--- config.mk ---
export PLATFORM = asap7
export DESIGN_NAME = cpu_datamem_arbiter
export DESIGN_NICKNAME = d
export VERILOG_FILES = /design/src/rtl/cpu_datamem_arb_pkg.sv /design/src/rtl/cpu_datamem_arb_core.sv /design/src/rtl/cpu_datamem_arbiter.sv
export SDC_FILE = /design/constraint.sdc
export NUM_CORES = 1
export LEC_CHECK = 0
export ABC_AREA = 0
export BUFFER_PORTS_ARGS = -buffer_cell BUFx2_ASAP7_75t_R
export CORE_AREA = 1 1 40.4 40.6
export CORNER = TC
export DETAILED_ROUTE_END_ITERATION = 12
export DIE_AREA = 0 0 41.4 41.6
export MAX_ROUTING_LAYER = M5
export PLACE_DENSITY = 0.47
export SYNTH_ARGS = -nofsm -noshare
export SYNTH_HDL_FRONTEND = slang
export SYNTH_SLANG_ARGS = --single-unit
--- constraint.sdc ---
# times in ps, capacitances in fF
create_clock -name clk -period 410 [get_ports clk]
set_input_delay 82 -clock clk [delete_from_list [all_inputs] [get_ports clk]]
set_output_delay 82 -clock clk [all_outputs]
set_load 0.5 [all_outputs]
--- src/rtl/cpu_datamem_arb_pkg.sv ---
// Shared types, widths and helpers for the CPU data-memory arbiter.
//   req_e        : identifies a requester (CPU load/store unit or SHA accelerator)
//   ADDR_W ...   : bus widths of the data memory
//   in_range()   : 1 when an access of nbytes starting at addr stays inside 64 KiB
package cpu_datamem_arb_pkg;

    typedef enum logic {
        REQ_CPU = 1'b0,
        REQ_ACC = 1'b1
    } req_e;

    localparam int          ADDR_W       = 16;
    localparam int          WDATA_W      = 32;
    localparam int          LINE_W       = 512;
    localparam int unsigned CPU_RD_BYTES = 32'd4;
    localparam int unsigned ACC_RD_BYTES = 32'd64;
    localparam int unsigned WR_BYTES     = 32'd4;

    // The last byte touched is addr + nbytes - 1; it must not pass 0xFFFF.
    function automatic logic in_range(input logic [ADDR_W-1:0] addr,
                                      input int unsigned       nbytes);
        logic [31:0] end_s;
        end_s = {16'h0000, addr} + nbytes;
        return (end_s <= 32'h0001_0000);
    endfunction

endpackage

--- src/rtl/cpu_datamem_arb_core.sv ---
// Grant decision for the shared data memory, plus the arbitration state.
//   clk, rst_n         : clock, asynchronous active-low reset
//   cpu_req, acc_req   : access requests
//   acc_lock           : accelerator asks to keep the grant for a burst
//   cpu_gnt, acc_gnt   : combinational one-hot grant for this cycle
// State: last_gnt (who won last), lock_cnt (accelerator grants taken under
// lock while the CPU waited), starve_cnt (cycles the CPU has waited).
module cpu_datamem_arb_core
    import cpu_datamem_arb_pkg::*;
#(
    parameter int MAX_LOCK     = 16,
    parameter int STARVE_LIMIT = 8
) (
    input  logic clk,
    input  logic rst_n,
    input  logic cpu_req,
    input  logic acc_req,
    input  logic acc_lock,
    output logic cpu_gnt,
    output logic acc_gnt
);

    localparam int LOCK_W   = $clog2(MAX_LOCK + 1);
    localparam int STARVE_W = $clog2(STARVE_LIMIT + 1);
    localparam logic [LOCK_W-1:0]   LOCK_MAX   = LOCK_W'(MAX_LOCK);
    localparam logic [STARVE_W-1:0] STARVE_MAX = STARVE_W'(STARVE_LIMIT);
    localparam logic [LOCK_W-1:0]   LOCK_ONE   = LOCK_W'(1);
    localparam logic [STARVE_W-1:0] STARVE_ONE = STARVE_W'(1);

    req_e                last_gnt_r, last_gnt_s;
    logic [LOCK_W-1:0]   lock_cnt_r, lock_cnt_s;
    logic [STARVE_W-1:0] starve_cnt_r, starve_cnt_s;
    logic                cpu_gnt_s, acc_gnt_s;

    // Fixed-order priority: starvation guard, accelerator lock, round-robin, single requester.
    always_comb begin
        cpu_gnt_s = 1'b0;
        acc_gnt_s = 1'b0;
        if (cpu_req && (starve_cnt_r == STARVE_MAX)) begin
            cpu_gnt_s = 1'b1;
        end else if (acc_req && acc_lock && (last_gnt_r == REQ_ACC) && (lock_cnt_r < LOCK_MAX)) begin
            acc_gnt_s = 1'b1;
        end else if (cpu_req && acc_req) begin
            if (last_gnt_r == REQ_CPU) begin
                acc_gnt_s = 1'b1;
            end else begin
                cpu_gnt_s = 1'b1;
            end
        end else if (cpu_req) begin
            cpu_gnt_s = 1'b1;
        end else if (acc_req) begin
            acc_gnt_s = 1'b1;
        end else begin
            cpu_gnt_s = 1'b0;
            acc_gnt_s = 1'b0;
        end
    end

    // Next-state of the arbitration counters and last-winner flag.
    always_comb begin
        last_gnt_s   = last_gnt_r;
        lock_cnt_s   = lock_cnt_r;
        starve_cnt_s = starve_cnt_r;

        if (cpu_gnt_s) begin
            last_gnt_s = REQ_CPU;
        end else if (acc_gnt_s) begin
            last_gnt_s = REQ_ACC;
        end else begin
            last_gnt_s = last_gnt_r;
        end

        // Waiting is only counted while the CPU actually has a request up.
        if (!cpu_req || cpu_gnt_s) begin
            starve_cnt_s = {STARVE_W{1'b0}};
        end else if (starve_cnt_r != STARVE_MAX) begin
            starve_cnt_s = starve_cnt_r + STARVE_ONE;
        end else begin
            starve_cnt_s = starve_cnt_r;
        end

        // Lock budget is only consumed while the CPU is being held off,
        // so an uncontended locked burst never expires.
        if (!acc_lock || cpu_gnt_s) begin
            lock_cnt_s = {LOCK_W{1'b0}};
        end else if (acc_gnt_s && cpu_req && (lock_cnt_r != LOCK_MAX)) begin
            lock_cnt_s = lock_cnt_r + LOCK_ONE;
        end else begin
            lock_cnt_s = lock_cnt_r;
        end
    end

    // Arbitration state registers; last_gnt starts at ACC so the CPU wins the first tie.
    always_ff @(posedge clk or negedge rst_n) begin
        if (!rst_n) begin
            last_gnt_r   <= REQ_ACC;
            lock_cnt_r   <= {LOCK_W{1'b0}};
            starve_cnt_r <= {STARVE_W{1'b0}};
        end else begin
            last_gnt_r   <= last_gnt_s;
            lock_cnt_r   <= lock_cnt_s;
            starve_cnt_r <= starve_cnt_s;
        end
    end

    assign cpu_gnt = cpu_gnt_s;
    assign acc_gnt = acc_gnt_s;

endmodule

--- src/rtl/cpu_datamem_arbiter.sv ---
// Shares the single-port CPU data memory between the CPU load/store unit and
// the SHA accelerator: one access per cycle, range check, read return.
//   clk, rst_n                  : clock, asynchronous active-low reset
//   cpu_req/we/addr/wdata       : CPU request (held until cpu_gnt)
//   cpu_gnt/rvalid/rdata/err    : CPU grant (combinational), read/error return
//   acc_req/we/addr/wdata/lock  : accelerator request, lock keeps bursts together
//   acc_gnt/rvalid/rdata/err    : accelerator grant, 512-bit read/error return
//   mem_addr/wrt_data/wrt_en    : to the data memory
//   mem_rd_data                 : registered 512-bit line from the data memory
// Optional build macro ARB_PERF_CNT_EN adds perf_clr and saturating counters
// cpu_gnt_cnt, acc_gnt_cnt, cpu_wait_cnt.
module cpu_datamem_arbiter
    import cpu_datamem_arb_pkg::*;
#(
    parameter int MAX_LOCK     = 16,
    parameter int STARVE_LIMIT = 8
) (
    input  logic               clk,
    input  logic               rst_n,
    input  logic               cpu_req,
    input  logic               cpu_we,
    input  logic [ADDR_W-1:0]  cpu_addr,
    input  logic [WDATA_W-1:0] cpu_wdata,
    output logic               cpu_gnt,
    output logic               cpu_rvalid,
    output logic [WDATA_W-1:0] cpu_rdata,
    output logic               cpu_err,
    input  logic               acc_req,
    input  logic               acc_we,
    input  logic [ADDR_W-1:0]  acc_addr,
    input  logic [WDATA_W-1:0] acc_wdata,
    input  logic               acc_lock,
    output logic               acc_gnt,
    output logic               acc_rvalid,
    output logic [LINE_W-1:0]  acc_rdata,
    output logic               acc_err,
    output logic [ADDR_W-1:0]  mem_addr,
    output logic [WDATA_W-1:0] mem_wrt_data,
    output logic               mem_wrt_en,
    input  logic [LINE_W-1:0]  mem_rd_data
`ifdef ARB_PERF_CNT_EN
    ,
    input  logic               perf_clr,
    output logic [31:0]        cpu_gnt_cnt,
    output logic [31:0]        acc_gnt_cnt,
    output logic [31:0]        cpu_wait_cnt
`endif
);

    logic               cpu_gnt_s, acc_gnt_s;
    logic               cpu_ok_s, acc_ok_s;
    logic               cpu_rvalid_r, cpu_err_r;
    logic               acc_rvalid_r, acc_err_r;
    logic [WDATA_W-1:0] cpu_hold_r;
    logic [LINE_W-1:0]  acc_hold_r;

    cpu_datamem_arb_core #(
        .MAX_LOCK     (MAX_LOCK),
        .STARVE_LIMIT (STARVE_LIMIT)
    ) u_core (
        .clk      (clk),
        .rst_n    (rst_n),
        .cpu_req  (cpu_req),
        .acc_req  (acc_req),
        .acc_lock (acc_lock),
        .cpu_gnt  (cpu_gnt_s),
        .acc_gnt  (acc_gnt_s)
    );

    // Range check of each requester's current access; writes are always 4 bytes.
    always_comb begin
        cpu_ok_s = 1'b0;
        acc_ok_s = 1'b0;
        if (cpu_we) begin
            cpu_ok_s = in_range(cpu_addr, WR_BYTES);
        end else begin
            cpu_ok_s = in_range(cpu_addr, CPU_RD_BYTES);
        end
        if (acc_we) begin
            acc_ok_s = in_range(acc_addr, WR_BYTES);
        end else begin
            acc_ok_s = in_range(acc_addr, ACC_RD_BYTES);
        end
    end

    // Memory port mux; a rejected write never raises the write enable.
    always_comb begin
        mem_addr     = {ADDR_W{1'b0}};
        mem_wrt_data = {WDATA_W{1'b0}};
        mem_wrt_en   = 1'b0;
        if (cpu_gnt_s) begin
            mem_addr     = cpu_addr;
            mem_wrt_data = cpu_wdata;
            mem_wrt_en   = cpu_we & cpu_ok_s;
        end else if (acc_gnt_s) begin
            mem_addr     = acc_addr;
            mem_wrt_data = acc_wdata;
            mem_wrt_en   = acc_we & acc_ok_s;
        end else begin
            mem_addr     = {ADDR_W{1'b0}};
            mem_wrt_data = {WDATA_W{1'b0}};
            mem_wrt_en   = 1'b0;
        end
    end

    // Return strobes: good reads and every rejected access answer one cycle after the grant.
    always_ff @(posedge clk or negedge rst_n) begin
        if (!rst_n) begin
            cpu_rvalid_r <= 1'b0;
            cpu_err_r    <= 1'b0;
            acc_rvalid_r <= 1'b0;
            acc_err_r    <= 1'b0;
        end else begin
            cpu_rvalid_r <= cpu_gnt_s & (~cpu_we | ~cpu_ok_s);
            cpu_err_r    <= cpu_gnt_s & ~cpu_ok_s;
            acc_rvalid_r <= acc_gnt_s & (~acc_we | ~acc_ok_s);
            acc_err_r    <= acc_gnt_s & ~acc_ok_s;
        end
    end

    // Hold registers keep the last returned data visible after the rvalid cycle.
    always_ff @(posedge clk or negedge rst_n) begin
        if (!rst_n) begin
            cpu_hold_r <= {WDATA_W{1'b0}};
            acc_hold_r <= {LINE_W{1'b0}};
        end else begin
            if (cpu_rvalid_r) begin
                cpu_hold_r <= mem_rd_data[WDATA_W-1:0];
            end else begin
                cpu_hold_r <= cpu_hold_r;
            end
            if (acc_rvalid_r) begin
                acc_hold_r <= mem_rd_data;
            end else begin
                acc_hold_r <= acc_hold_r;
            end
        end
    end

    // The memory line is only valid during rvalid, so it is forwarded straight through then.
    assign cpu_rdata  = cpu_rvalid_r ? mem_rd_data[WDATA_W-1:0] : cpu_hold_r;
    assign acc_rdata  = acc_rvalid_r ? mem_rd_data : acc_hold_r;
    assign cpu_gnt    = cpu_gnt_s;
    assign acc_gnt    = acc_gnt_s;
    assign cpu_rvalid = cpu_rvalid_r;
    assign cpu_err    = cpu_err_r;
    assign acc_rvalid = acc_rvalid_r;
    assign acc_err    = acc_err_r;

`ifdef ARB_PERF_CNT_EN
    logic [31:0] cpu_gnt_cnt_r, acc_gnt_cnt_r, cpu_wait_cnt_r;

    // Saturating grant and CPU wait counters, cleared by perf_clr.
    always_ff @(posedge clk or negedge rst_n) begin
        if (!rst_n) begin
            cpu_gnt_cnt_r  <= 32'h0000_0000;
            acc_gnt_cnt_r  <= 32'h0000_0000;
            cpu_wait_cnt_r <= 32'h0000_0000;
        end else if (perf_clr) begin
            cpu_gnt_cnt_r  <= 32'h0000_0000;
            acc_gnt_cnt_r  <= 32'h0000_0000;
            cpu_wait_cnt_r <= 32'h0000_0000;
        end else begin
            if (cpu_gnt_s && (cpu_gnt_cnt_r != 32'hFFFF_FFFF)) begin
                cpu_gnt_cnt_r <= cpu_gnt_cnt_r + 32'd1;
            end else begin
                cpu_gnt_cnt_r <= cpu_gnt_cnt_r;
            end
            if (acc_gnt_s && (acc_gnt_cnt_r != 32'hFFFF_FFFF)) begin
                acc_gnt_cnt_r <= acc_gnt_cnt_r + 32'd1;
            end else begin
                acc_gnt_cnt_r <= acc_gnt_cnt_r;
            end
            if (cpu_req && !cpu_gnt_s && (cpu_wait_cnt_r != 32'hFFFF_FFFF)) begin
                cpu_wait_cnt_r <= cpu_wait_cnt_r + 32'd1;
            end else begin
                cpu_wait_cnt_r <= cpu_wait_cnt_r;
            end
        end
    end

    assign cpu_gnt_cnt  = cpu_gnt_cnt_r;
    assign acc_gnt_cnt  = acc_gnt_cnt_r;
    assign cpu_wait_cnt = cpu_wait_cnt_r;
`endif

endmodule

==> summary.md, run 1 <==
| Metric | Value |
|---|---|
| Critical path arrival | 356 ps |
| Setup TNS | -5778 ps |
| Crit-path max cell delay | 62 ps |
| WHS Path Cells | 2 |
| # clock sinks | 558 |
| Top cells by area, synth | DFFASRHQNx1 61%, OA21x2 16%, NAND2x1 14% |
| Vias per std cell | 6.54 |
| Die Span Y | 41.6 µm |
| Largest net degree at the start of global routing | 79 |
| Post-synthesis sequential area ratio | 0.614 |
| Clock Path Buffers | 3 |
| Gr usage total | 0.117 |
| Reg clk slew, reported paths | 17 ps |
| Total congestion overflow | 0 |
| Synthesized area per cell | 0.173 µm² |
| Comb power frac | 0.314 |
| Pwr Total | 0.00473 W |
| WL M2 | 5090 µm |
| Share of post-route cells with drive strength above 1 | 0.608 |
| Sw Share | 0.294 |
| Maximum fanout along the worst path | 10 |
| CTS buffer count | 36 |
| Fillers | 7422 |
| Crit Path Category | flop to output pin |
| Critical Path Source Type | flop |
| H-tree lvl count | 2 |
| Most frequent cells in the layout | 1560 x BUFx2, 558 x DFFASRHQNx1, 558 x TIEHIx1, 544 x OA21x2, 430 x NAND2x1 |
| Hold Crit Class | primary input to flop |
| Port bufs | 1213 |
| Busiest layer in global routing | M2 |
| Synth Instances | 1992 |
| Via count | 31069 |
| Int Pwr | 0.00334 W |
| Later-pin clock latency in the skew report | 96 ps |
| RSZ-0062 raised after global routing | true |
| Violated checks | negative setup slack |
| Worst Tran Pin Value | 146 ps |
| Max cap viols | 0 |
| Initial Utilization | 0.222 |
| Most used cell, CP | AO21x1 |
| Die width | 41.4 µm |
| #FFs+latches synth | 558 |
| Final setup fails | 500 |
| Hpwl dp | 10200 µm |
| ANT nets after route | 0 |
| Clock skew | 8.46 ps |
| Status | complete, but fails checks |
| Netlist Area Pre-Place | 344 µm² |
| Worst Path Buf+Inv | 3 |
| Root Buffer | BUFx8 |
| M2 Track Usage GR | 0.195 |
| Final hold viol count | 0 |
| Reg2Reg Setup Slack | 90 ps |
| Yosys cell types | 35 |
| Die ar. | 1720 µm² |
| CP endpoint kind | output pin |
| Highest-delay cell along the critical path | DFFASRHQNx1 |
| Crit path time final | 438 ps |
| Routed wire per std cell | 2.95 µm |
| Vias in the first global route | 27890 |
| M3 Use GR | 0.173 |
| Std cell rows | 146 |
| Worst hold start | mem_rd_data[175] |
| Tcrit/Tclk final | 1.07 |
| Final nets | 4971 |
| GP Congestion | 0.666 |
| Max IR drop VDD | 2.96 mV |
| DRC | 0 |
| Req. time, crit path | 328 ps |
| FF-to-FF Start | u_core.starve_cnt_r[1] |
| Final slew viol count | 0 |
| Routed M4 length | 1750 µm |
| Commonest non-fill, non-tap cell in the layout | BUFx2 |
| Min-Delay Endpoint | acc_hold_r[175] |
| Final WS setup | -28.0 ps |
| First-pass iteration count of the detailed router | 4 |
| Slew headroom | 0.544 |
| Yosys top cell by area | DFFASRHQNx1 |
| DR iter-0 viols | 488 |
| Clk pwr share | 0.286 |
| CP cell instances | AO21x1 -> OA31x2 -> OAI21x1 -> BUFx6f -> BUFx12f -> AND3x1 -> AO21x1 -> BUFx2 |
| # IOs | 1214 |
| Achievable frequency | 2280 MHz |
| R2R cell count | 9 |
| M4 Track Usage GR | 0.0467 |
| M3 WL | 6280 µm |
| Clock tree from TritonCTS | done |
| CORE AREA | 1550 µm² |
| Ant diodes | 0 |
| Routed wire length | 14000 µm |
| Leak | 444 nW |
| R2R Path End | u_core.lock_cnt_r[3] |
| Sw power | 0.00139 W |
| Crit path max-delay family | compound AO/OA/AOI/OAI gates |
| Synth warn | 1 |
| Flop pwr share | 0.400 |
| Layout area overhead | 62.7% |
| Power Density | 8440 nW/µm² |
| Post-synth top area share | 0.614 |
| Global-route wire length before repair | 18700 µm |
==> registers in the layout, indices dropped and copies added, names as in the netlist <==
name,count
acc_err,1
acc_hold_r,512
acc_rvalid,1
cpu_err,1
cpu_hold_r,32
cpu_rvalid,1
u_core.last_gnt_r,1
u_core.lock_cnt_r,5
u_core.starve_cnt_r,4
==> per-stage QoR <==
step | setup slack [ps] | area, µm² | std cells | utilization | hold WS [ps]
final | -28.0 | 560 | 4749 | 0.361 | 11.1
after global routing | -45.8 | 560 | 4749 | 0.361 | 0.768
after CTS | -38.1 | 539 | 4662 | 0.348 | 0.0442
after detailed placement | 19.3 | 466 | 4043 | 0.300 | 54.4
after global placement | 19.2 | 466 | 4043 | 0.300 | 53.9
after floorplan | 61.4 | 369 | 2549 | - | 53.0
==> worst reg2reg max path, stage delays in order, from the launching register on <==
cell and delay [ps]:
DFFASRHQNx1 65, NAND2x1 22, OA31x2 33, OAI21x1 15
BUFx3 28, BUFx6f 23, BUFx3 20, OR5x1 56
XNOR2x1 15, AND3x1 26
==> worst max-delay path by stage <==
stage,from,end,cells past startpoint
after floorplan,cpu_addr[10],mem_wrt_en,7
after global routing,acc_rvalid,acc_rdata[213],8
final,u_core.last_gnt_r,mem_addr[2],8
after detailed placement,cpu_addr[11],mem_wrt_en,8
after global placement,cpu_addr[9],mem_wrt_en,8
after CTS,acc_rvalid,acc_rdata[289],8
==> power by group through the flow <==
stage	clock (W)	sequential, W	combinational [W]
2_1_floorplan	0	0.00190	0.000619
4_1_cts	0.00138	0.00188	0.00139
3_3_place_gp	0	0.00190	0.00120
6_report	0.00135	0.00189	0.00148
5_1_grt	0.00142	0.00190	0.00156
3_5_place_dp	0	0.00191	0.00120
==> per-layer routing <==
metal	part of all wire	vias up
M7	0	-
M6	0	0
M5	0.063	0
M4	0.12	703
M3	0.45	2302
M2	0.36	17314
M1	-	10750
==> synth_stat cells <==
| cell | n |
|---|---|
| AO211x2 | 1 |
| XOR2x1 | 1 |
| XNOR2x1 | 2 |
| AND4x2 | 1 |
| XOR2x2 | 1 |
| TIEHIx1 | 1 |
| AND3x4 | 1 |
| OAI21x1 | 8 |
| OR2x2 | 2 |
| DFFASRHQNx1 | 558 |
| NOR2x1 | 5 |
| OA22x2 | 1 |
| NAND2x1 | 550 |
| AND2x4 | 1 |
| OR3x1 | 3 |
| OAI22x1 | 1 |
| OR4x1 | 4 |
| AND4x1 | 10 |
| AOI21x1 | 3 |
| AND3x2 | 1 |
| AND3x1 | 61 |
| XNOR2x2 | 1 |
| AO21x1 | 54 |
| OR5x1 | 1 |
| AOI211x1 | 1 |
| BUFx6f | 2 |
| OA31x2 | 1 |
| BUFx2 | 137 |
| INVx1 | 18 |
| AND5x1 | 3 |
| AND2x2 | 8 |
| AND5x2 | 1 |
| AO32x1 | 1 |
| OA211x2 | 4 |
| OA21x2 | 544 |
==> final cells by class <==
| class | count | area, µm² | area share |
|---|---|---|---|
| Clock buffer | 55 | 14.1 | 0.0251 |
| Sequential cell | 558 | 212 | 0.378 |
| Tie cell | 558 | 24.4 | 0.0436 |
| Multi-Input combinational cell | 1276 | 129 | 0.230 |
| Tap cell | 366 | 10.7 | 0.0191 |
| Timing Repair Buffer | 1908 | 168 | 0.301 |
| Inverter | 18 | 0.875 | 0.00156 |
| Clock inverter | 10 | 1.49 | 0.00265 |
==> timing repair <==
action | 4_1_cts | 5_1_grt
hold buffers | 470 | 0
setup buffers | 35 | 54
endpoints found under the setup margin | 549 | 596
endpoints found under the hold margin | 527 | 0
cloned | 49 | 35
pin swaps | 54 | 79
gates resized for setup | 236 | 241
==> cells by family after synthesis <==
kind of cell,after synthesis,synth area share
and+or+nand+nor,652,0.168
AOI/OAI and AO/OA,619,0.183
DFF,558,0.614
buffers and inverters,157,0.0321
xor gates and xnor gates,5,0.00246
other,1,0.000127
Note: power is estimated with default switching activity, not from simulation.
==> run 2, diff against run 1 <==
PLACE_DENSITY = default   (was 0.47)
SYNTH_HIERARCHICAL = 1   (was default)
SYNTH_MINIMUM_KEEP_SIZE = 0   (was default)
==> summary.md, run 2 <==
| Metric | Value |
|---|---|
| Crit Path Category | flop to output pin |
| Leading registers by flop count | acc_hold_r: 512 flops, cpu_hold_r: 32 flops, u_core/lock_cnt_r: 5 flops |
| Final WS setup | -32.6 ps |
| Crit path time final | 443 ps |
| Hold Crit Class | primary input to flop |
| Routed wire length | 12300 µm |
| Achievable frequency | 2260 MHz |
| DRC | 0 |
| Final setup fails | 516 |
| Worst Path Buf+Inv | 6 |
| CP cell instances | BUFx10 -> BUFx6f -> BUFx12f -> BUFx12f -> BUFx12f -> NAND2x1 -> OA21x2 -> BUFx2 |
| Req. time, crit path | 328 ps |
| Reg clk slew, reported paths | 20 ps |
| Setup WS pre-CTS | 11.7 ps |
| H-tree lvl count | 2 |
| Most used cell, CP | BUFx12f |
| Max FFs per register | 512 |
| Total congestion overflow | 0 |
| #FFs+latches synth | 558 |
| Fillers | 6757 |
| Tcrit/Tclk final | 1.08 |
| Root Buffer | BUFx8 |
| Violated checks | negative setup slack |
| Biggest register | acc_hold_r |
| Crit-path max cell delay | 69 ps |
| Post-layout util | 0.344 |
| First-pass iteration count of the detailed router | 5 |
| Post-synth top area share | 0.616 |
| Vias per std cell | 6.57 |
| Initial Utilization | 0.221 |
| Critical path arrival | 361 ps |
| DR iter-0 viols | 534 |
| CORE AREA | 1550 µm² |
| Gr usage total | 0.103 |
| Post-synth top cells | 558 x DFFASRHQNx1, 548 x OA21x2, 547 x NAND2x1 |
| Top_reg_cell synth | DFFASRHQNx1 |
| CP endpoint kind | output pin |
| Setup TNS | -7961 ps |
| Die ar. | 1720 µm² |
| Clock Path Buffers | 3 |
| Cell Area, Placed | 460 µm² |
| Std cell rows | 146 |
| Synthesized area per cell | 0.180 µm² |
| Global-route wire length before repair | 16800 µm |
| Via count | 30048 |
| Crit path max-delay family | buffers and inverters |
| Max cap viols | 0 |
| Routed wire per std cell | 2.70 µm |
| Yosys cell types | 33 |
| WHS Path Cells | 2 |
| Netlist Area Pre-Place | 343 µm² |
| # IOs | 1214 |
| Worst Tran Pin Value | 161 ps |
| Ant diodes | 0 |
| FF-to-FF Start | acc_rvalid |
| Final hold viol count | 0 |
| Most common cell in the netlist | DFFASRHQNx1 |
| Highest-delay cell along the critical path | DFFASRHQNx1 |
| Leak | 400 nW |
| Port bufs | 1213 |
| Max IR drop VDD | 3.77 mV |
| GP Congestion | 0.702 |
| Synth warn | 33 |
| Maximum fanout along the worst path | 7 |
| Later-pin clock latency in the skew report | 96 ps |
| Status | complete, but fails checks |
| Final instance area | 534 µm² |
| Vias in the first global route | 27223 |
| Hpwl dp | 9300 µm |
| Die Span Y | 41.6 µm |
| Top cells by area, synth | DFFASRHQNx1 62%, OA21x2 16%, NAND2x1 14% |
| Share of flip-flops with an asynchronous set or reset | 1.00 |
| Yosys top cell by area | DFFASRHQNx1 |
| Clock skew | 7.65 ps |
| R2R Path End | acc_hold_r[385] |
| Synth Instances | 1910 |
| Slew headroom | 0.498 |
| Most frequent cells in the layout | 1569 x BUFx2, 558 x DFFASRHQNx1, 558 x TIEHIx1, 548 x OA21x2, 483 x NAND2x1 |
| Reg2Reg Setup Slack | 131 ps |
| Post-synthesis sequential area ratio | 0.616 |
| Largest net degree at the start of global routing | 83 |
| Clock tree from TritonCTS | done |
| Critical Path Source Type | flop |
| Worst hold start | mem_rd_data[297] |
| Commonest non-fill, non-tap cell in the layout | BUFx2 |
| RSZ-0062 raised after global routing | true |
| CTS buffer count | 34 |
| Layout area overhead | 55.4% |
| Final nets | 4800 |
| Min-Delay Endpoint | acc_hold_r[297] |
| ANT nets after route | 0 |
| Share of post-route cells with drive strength above 1 | 0.601 |
| R2R cell count | 8 |
| Final slew viol count | 0 |
| Power Density | 8420 nW/µm² |
| Die width | 41.4 µm |
| # clock sinks | 558 |
-- run 2: worst max-delay path by stage --
stage                      startpoint          endpoint  slack [ps]  cells past startpoint
3_3_place_gp                  cpu_req       mem_addr[4]          14                     10
6_report                   acc_rvalid    acc_rdata[219]         -33                      8
4_1_cts        u_core/starve_cnt_r[0]       mem_addr[4]         -41                      9
5_1_grt                    acc_rvalid    acc_rdata[334]         -52                      8
3_5_place_dp                  cpu_req   mem_wrt_data[3]          12                     10
2_1_floorplan                 cpu_req  mem_wrt_data[10]          11                     10
-- run 2: kinds of logic after synthesis --
| group | share of synthesized area |
|---|---|
| buf+inv | 0.0434 |
| flops | 0.616 |
| other cells | 0.000255 |
| xor+xnor | 0.000934 |
| simple gates | 0.152 |
| compound gates | 0.188 |
-- run 2: stage by stage --
step	hold slack, ps	total power, W	cells
2_1_floorplan	53.0	0.00249	2466
3_3_place_gp	54.0	0.00303	3969
3_5_place_dp	55.1	0.00304	3969
4_1_cts	0.0205	0.00442	4514
5_1_grt	0.168	0.00463	4576
6_report	8.53	0.00449	4576
-- run 2: worst register-to-register path, stage by stage (launching register included) --
cell         delay, ps
DFFASRHQNx1         69
BUFx10              33
BUFx6f              40
BUFx12f             20
BUFx12f             23
BUFx12f             21
NAND2x2             11
OA21x2              24
BUFx3               17
-- run 2: timing repair --
action,in CTS,in global routing
hold buffers,444,0
setup endpoints to repair,552,582
hold endpoints to repair,506,0
gates cloned,17,26
pin swaps,8,65
setup buffers,23,41
resized for setup,145,224
-- run 2: report_power, final --
group	internal, W	total [W]	leakage [nW]	switching, W
Clock	0.000662	0.00128	21.2	0.000614
Combinational	0.000766	0.00135	274	0.000584
Sequential	0.00174	0.00186	105	0.000122
Total	0.00317	0.00449	400	0.00132
-- run 2: final cells by class --
type                            count  area [µm²]  share of cell area
Sequential cell                   558         212               0.396
Tie cell                          558        24.4              0.0457
Tap cell                          366        10.7              0.0200
Inverter                           17       0.816             0.00153
Clock inverter                     13        2.16             0.00404
Multi-Input combinational cell   1201         121               0.226
Clock buffer                       48        12.6              0.0237
Timing Repair Buffer             1815         151               0.282
-- run 2: routing by layer --
| metal | GRT usage | vias up | wire length (µm) |
|---|---|---|---|
| M1 | - | 10315 | - |
| M2 | 0.164 | 16297 | 4030 |
| M3 | 0.149 | 2690 | 5550 |
| M4 | 0.0421 | 746 | 1740 |
| M5 | 0.0354 | 0 | 1010 |
| M6 | - | 0 | 0 |
| M7 | - | - | 0 |
==> run 3, diff against run 2 <==
BUFFER_PORTS_ARGS = default   (was -buffer_cell BUFx2_ASAP7_75t_R)
DONT_BUFFER_PORTS = 1   (was default)
==> summary.md, run 3 (synthesized netlist as in run 2, its figures left out) <==
| Metric | Value |
|---|---|
| Power Density | 8600 nW/µm² |
| Port bufs | 0 |
| Leading registers by flop count | acc_hold_r: 512 flops, cpu_hold_r: 32 flops, u_core/lock_cnt_r: 5 flops |
| Dpl cells | 2753 |
| GP Congestion | 0.702 |
| Critical Path Source Type | flop |
| Die width | 41.4 µm |
| # IOs | 1214 |
| Maximum fanout along the worst path | 11 |
| Root Buffer | BUFx8 |
| Worst Path Buf+Inv | 6 |
| # clock sinks | 558 |
| Tcrit/Tclk final | 1.09 |
| Leak | 361 nW |
| Final hold viol count | 0 |
| CORE AREA | 1550 µm² |
| WHS Path Cells | 3 |
| Most used cell, CP | BUFx6f |
| R2R Path End | acc_hold_r[399] |
| DRC | 0 |
| Biggest register | acc_hold_r |
| Total congestion overflow | 0 |
| Final WS setup | -38.2 ps |
| Req. time, crit path | 328 ps |
| Layout area overhead | 44.9% |
| Highest-delay cell along the critical path | DFFASRHQNx1 |
| Worst hold start | mem_rd_data[86] |
| Post-layout util | 0.321 |
| Most frequent cells in the layout | 1229 x BUFx2, 558 x DFFASRHQNx1, 558 x TIEHIx1, 548 x OA21x2, 483 x NAND2x1 |
| Min-Delay Endpoint | acc_hold_r[86] |
| RSZ-0062 raised after global routing | true |
| Routed wire length | 12200 µm |
| Global-route wire length before repair | 15500 µm |
| DR iter-0 viols | 670 |
| Die ar. | 1720 µm² |
| Status | complete, but fails checks |
| Reg2Reg Setup Slack | 109 ps |
| Via count | 28143 |
| Setup TNS | -8362 ps |
| Later-pin clock latency in the skew report | 118 ps |
| Commonest non-fill, non-tap cell in the layout | BUFx2 |
| Ant diodes | 0 |
| Final nets | 4358 |
| H-tree lvl count | 1 |
| Final setup fails | 512 |
| ANT nets after route | 0 |
| Crit path time final | 448 ps |
| Max IR drop VDD | 3.29 mV |
| Crit-path max cell delay | 69 ps |
| Worst hold slack | 7.96 ps |
| First-pass iteration count of the detailed router | 4 |
| Clock Path Buffers | 3 |
| Achievable frequency | 2230 MHz |
| Routed wire per std cell | 2.96 µm |
| Share of post-route cells with drive strength above 1 | 0.561 |
| Hpwl dp | 8470 µm |
| Critical path arrival | 366 ps |
| Slew headroom | 0.346 |
| Initial Utilization | 0.221 |
| CP endpoint kind | output pin |
| Non-Filler Instances | 4132 |
| Max FFs per register | 512 |
| Die Span Y | 41.6 µm |
| Crit path max-delay family | buffers and inverters |
| Largest net degree at the start of global routing | 86 |
| Reg clk slew, reported paths | 18 ps |
| Vias per std cell | 6.81 |
| Gr usage total | 0.0959 |
| R2R cell count | 7 |
| Clock tree from TritonCTS | done |
| FF-to-FF Start | acc_rvalid |
| Clock skew | 24.8 ps |
| Violated checks | negative setup slack |
| CTS buffer count | 31 |
| Crit Path Category | flop to output pin |
| Final slew viol count | 0 |
| CP cell instances | BUFx10 -> BUFx6f -> BUFx6f -> BUFx6f -> BUFx12f -> BUFx16f -> NAND2x1 -> OA21x2 |
| Hold Crit Class | primary input to flop |
| Vias in the first global route | 22718 |
| Worst Tran Pin Value | 209 ps |
| Max cap viols | 0 |
| Std cell rows | 146 |
run 3: cell count changes in the layout (fill, tap and decap cells not counted), moves of 2 or more:
cell | previous run | this run
BUFx2 | 1569 | 1229
BUFx3 | 144 | 38
AO22x1 | 25 | 1
AO22x2 | 22 | 46
BUFx12f | 49 | 33
BUFx6f | 31 | 43
AND2x4 | 2 | 9
BUFx16f | 44 | 39
INVx3 | 2 | 7
BUFx24 | 1 | 3
CKINVDCx5p33 | 1 | 3
CKINVDCx6p67 | 2 | 0
INVx5 | 4 | 2
run 3: layout make-up:
cell class | count | area (µm²)
Clock inverter | 13 | 1.82
Timing Repair Buffer | 1367 | 115
Timing Repair inverter | 1 | 0.0729
Clock buffer | 43 | 11.3
Multi-Input combinational cell | 1209 | 122
Sequential cell | 558 | 212
Tap cell | 366 | 10.7
Tie cell | 558 | 24.4
Inverter | 17 | 0.860
Fill cell | 6115 | 1050
run 3: tightest hold or removal path: cells and delay by family:
kind	cells	cell delay, ps
compound gates	1	25
buf+inv	2	33
run 3: through the flow:
stage	area [µm²]	worst slack, ps	total power (W)
after floorplan	368	10.8	0.00249
after global placement	371	31.2	0.00263
after detailed placement	371	34.2	0.00264
after CTS	437	-50.6	0.00403
after global routing	498	-56.4	0.00441
final	498	-38.2	0.00428
run 3: worst max-delay path by stage:
stage	start	endpoint	slack, ps	depth (start not counted)
5_1_grt	acc_rvalid	acc_rdata[28]	-56	8
4_1_cts	acc_rvalid	acc_rdata[419]	-51	5
3_5_place_dp	u_core/starve_cnt_r[1]	mem_wrt_data[20]	34	7
3_3_place_gp	u_core/starve_cnt_r[0]	mem_addr[4]	31	7
2_1_floorplan	cpu_req	mem_wrt_data[10]	11	10
6_report	acc_rvalid	acc_rdata[321]	-38	8
run 3: what timing repair did:
item,4_1_cts,5_1_grt
gates cloned,28,20
endpoints found under the hold margin,645,370
setup buffers,22,28
hold buffers,574,651
pin swaps,61,72
endpoints found under the setup margin,582,585
run 3: report_power, final:
| part | total, W | switching (W) | leakage, nW | internal (W) |
|---|---|---|---|---|
| clock | 0.00118 | 0.000584 | 18.8 | 0.000591 |
| combinational | 0.00124 | 0.000561 | 238 | 0.000677 |
| sequential | 0.00187 | 0.000125 | 105 | 0.00174 |
run 3: metal layers:
layer / wire [µm] / track usage / share of wire / vias to the layer above
M5: 1050 / 0.0468 / 0.086 / 0
M1: - / - / - / 9437
M3: 5640 / 0.134 / 0.46 / 2943
M7: 0 / - / 0 / -
M2: 3320 / 0.126 / 0.27 / 14984
M4: 2240 / 0.0625 / 0.18 / 779
M6: 0 / - / 0 / 0
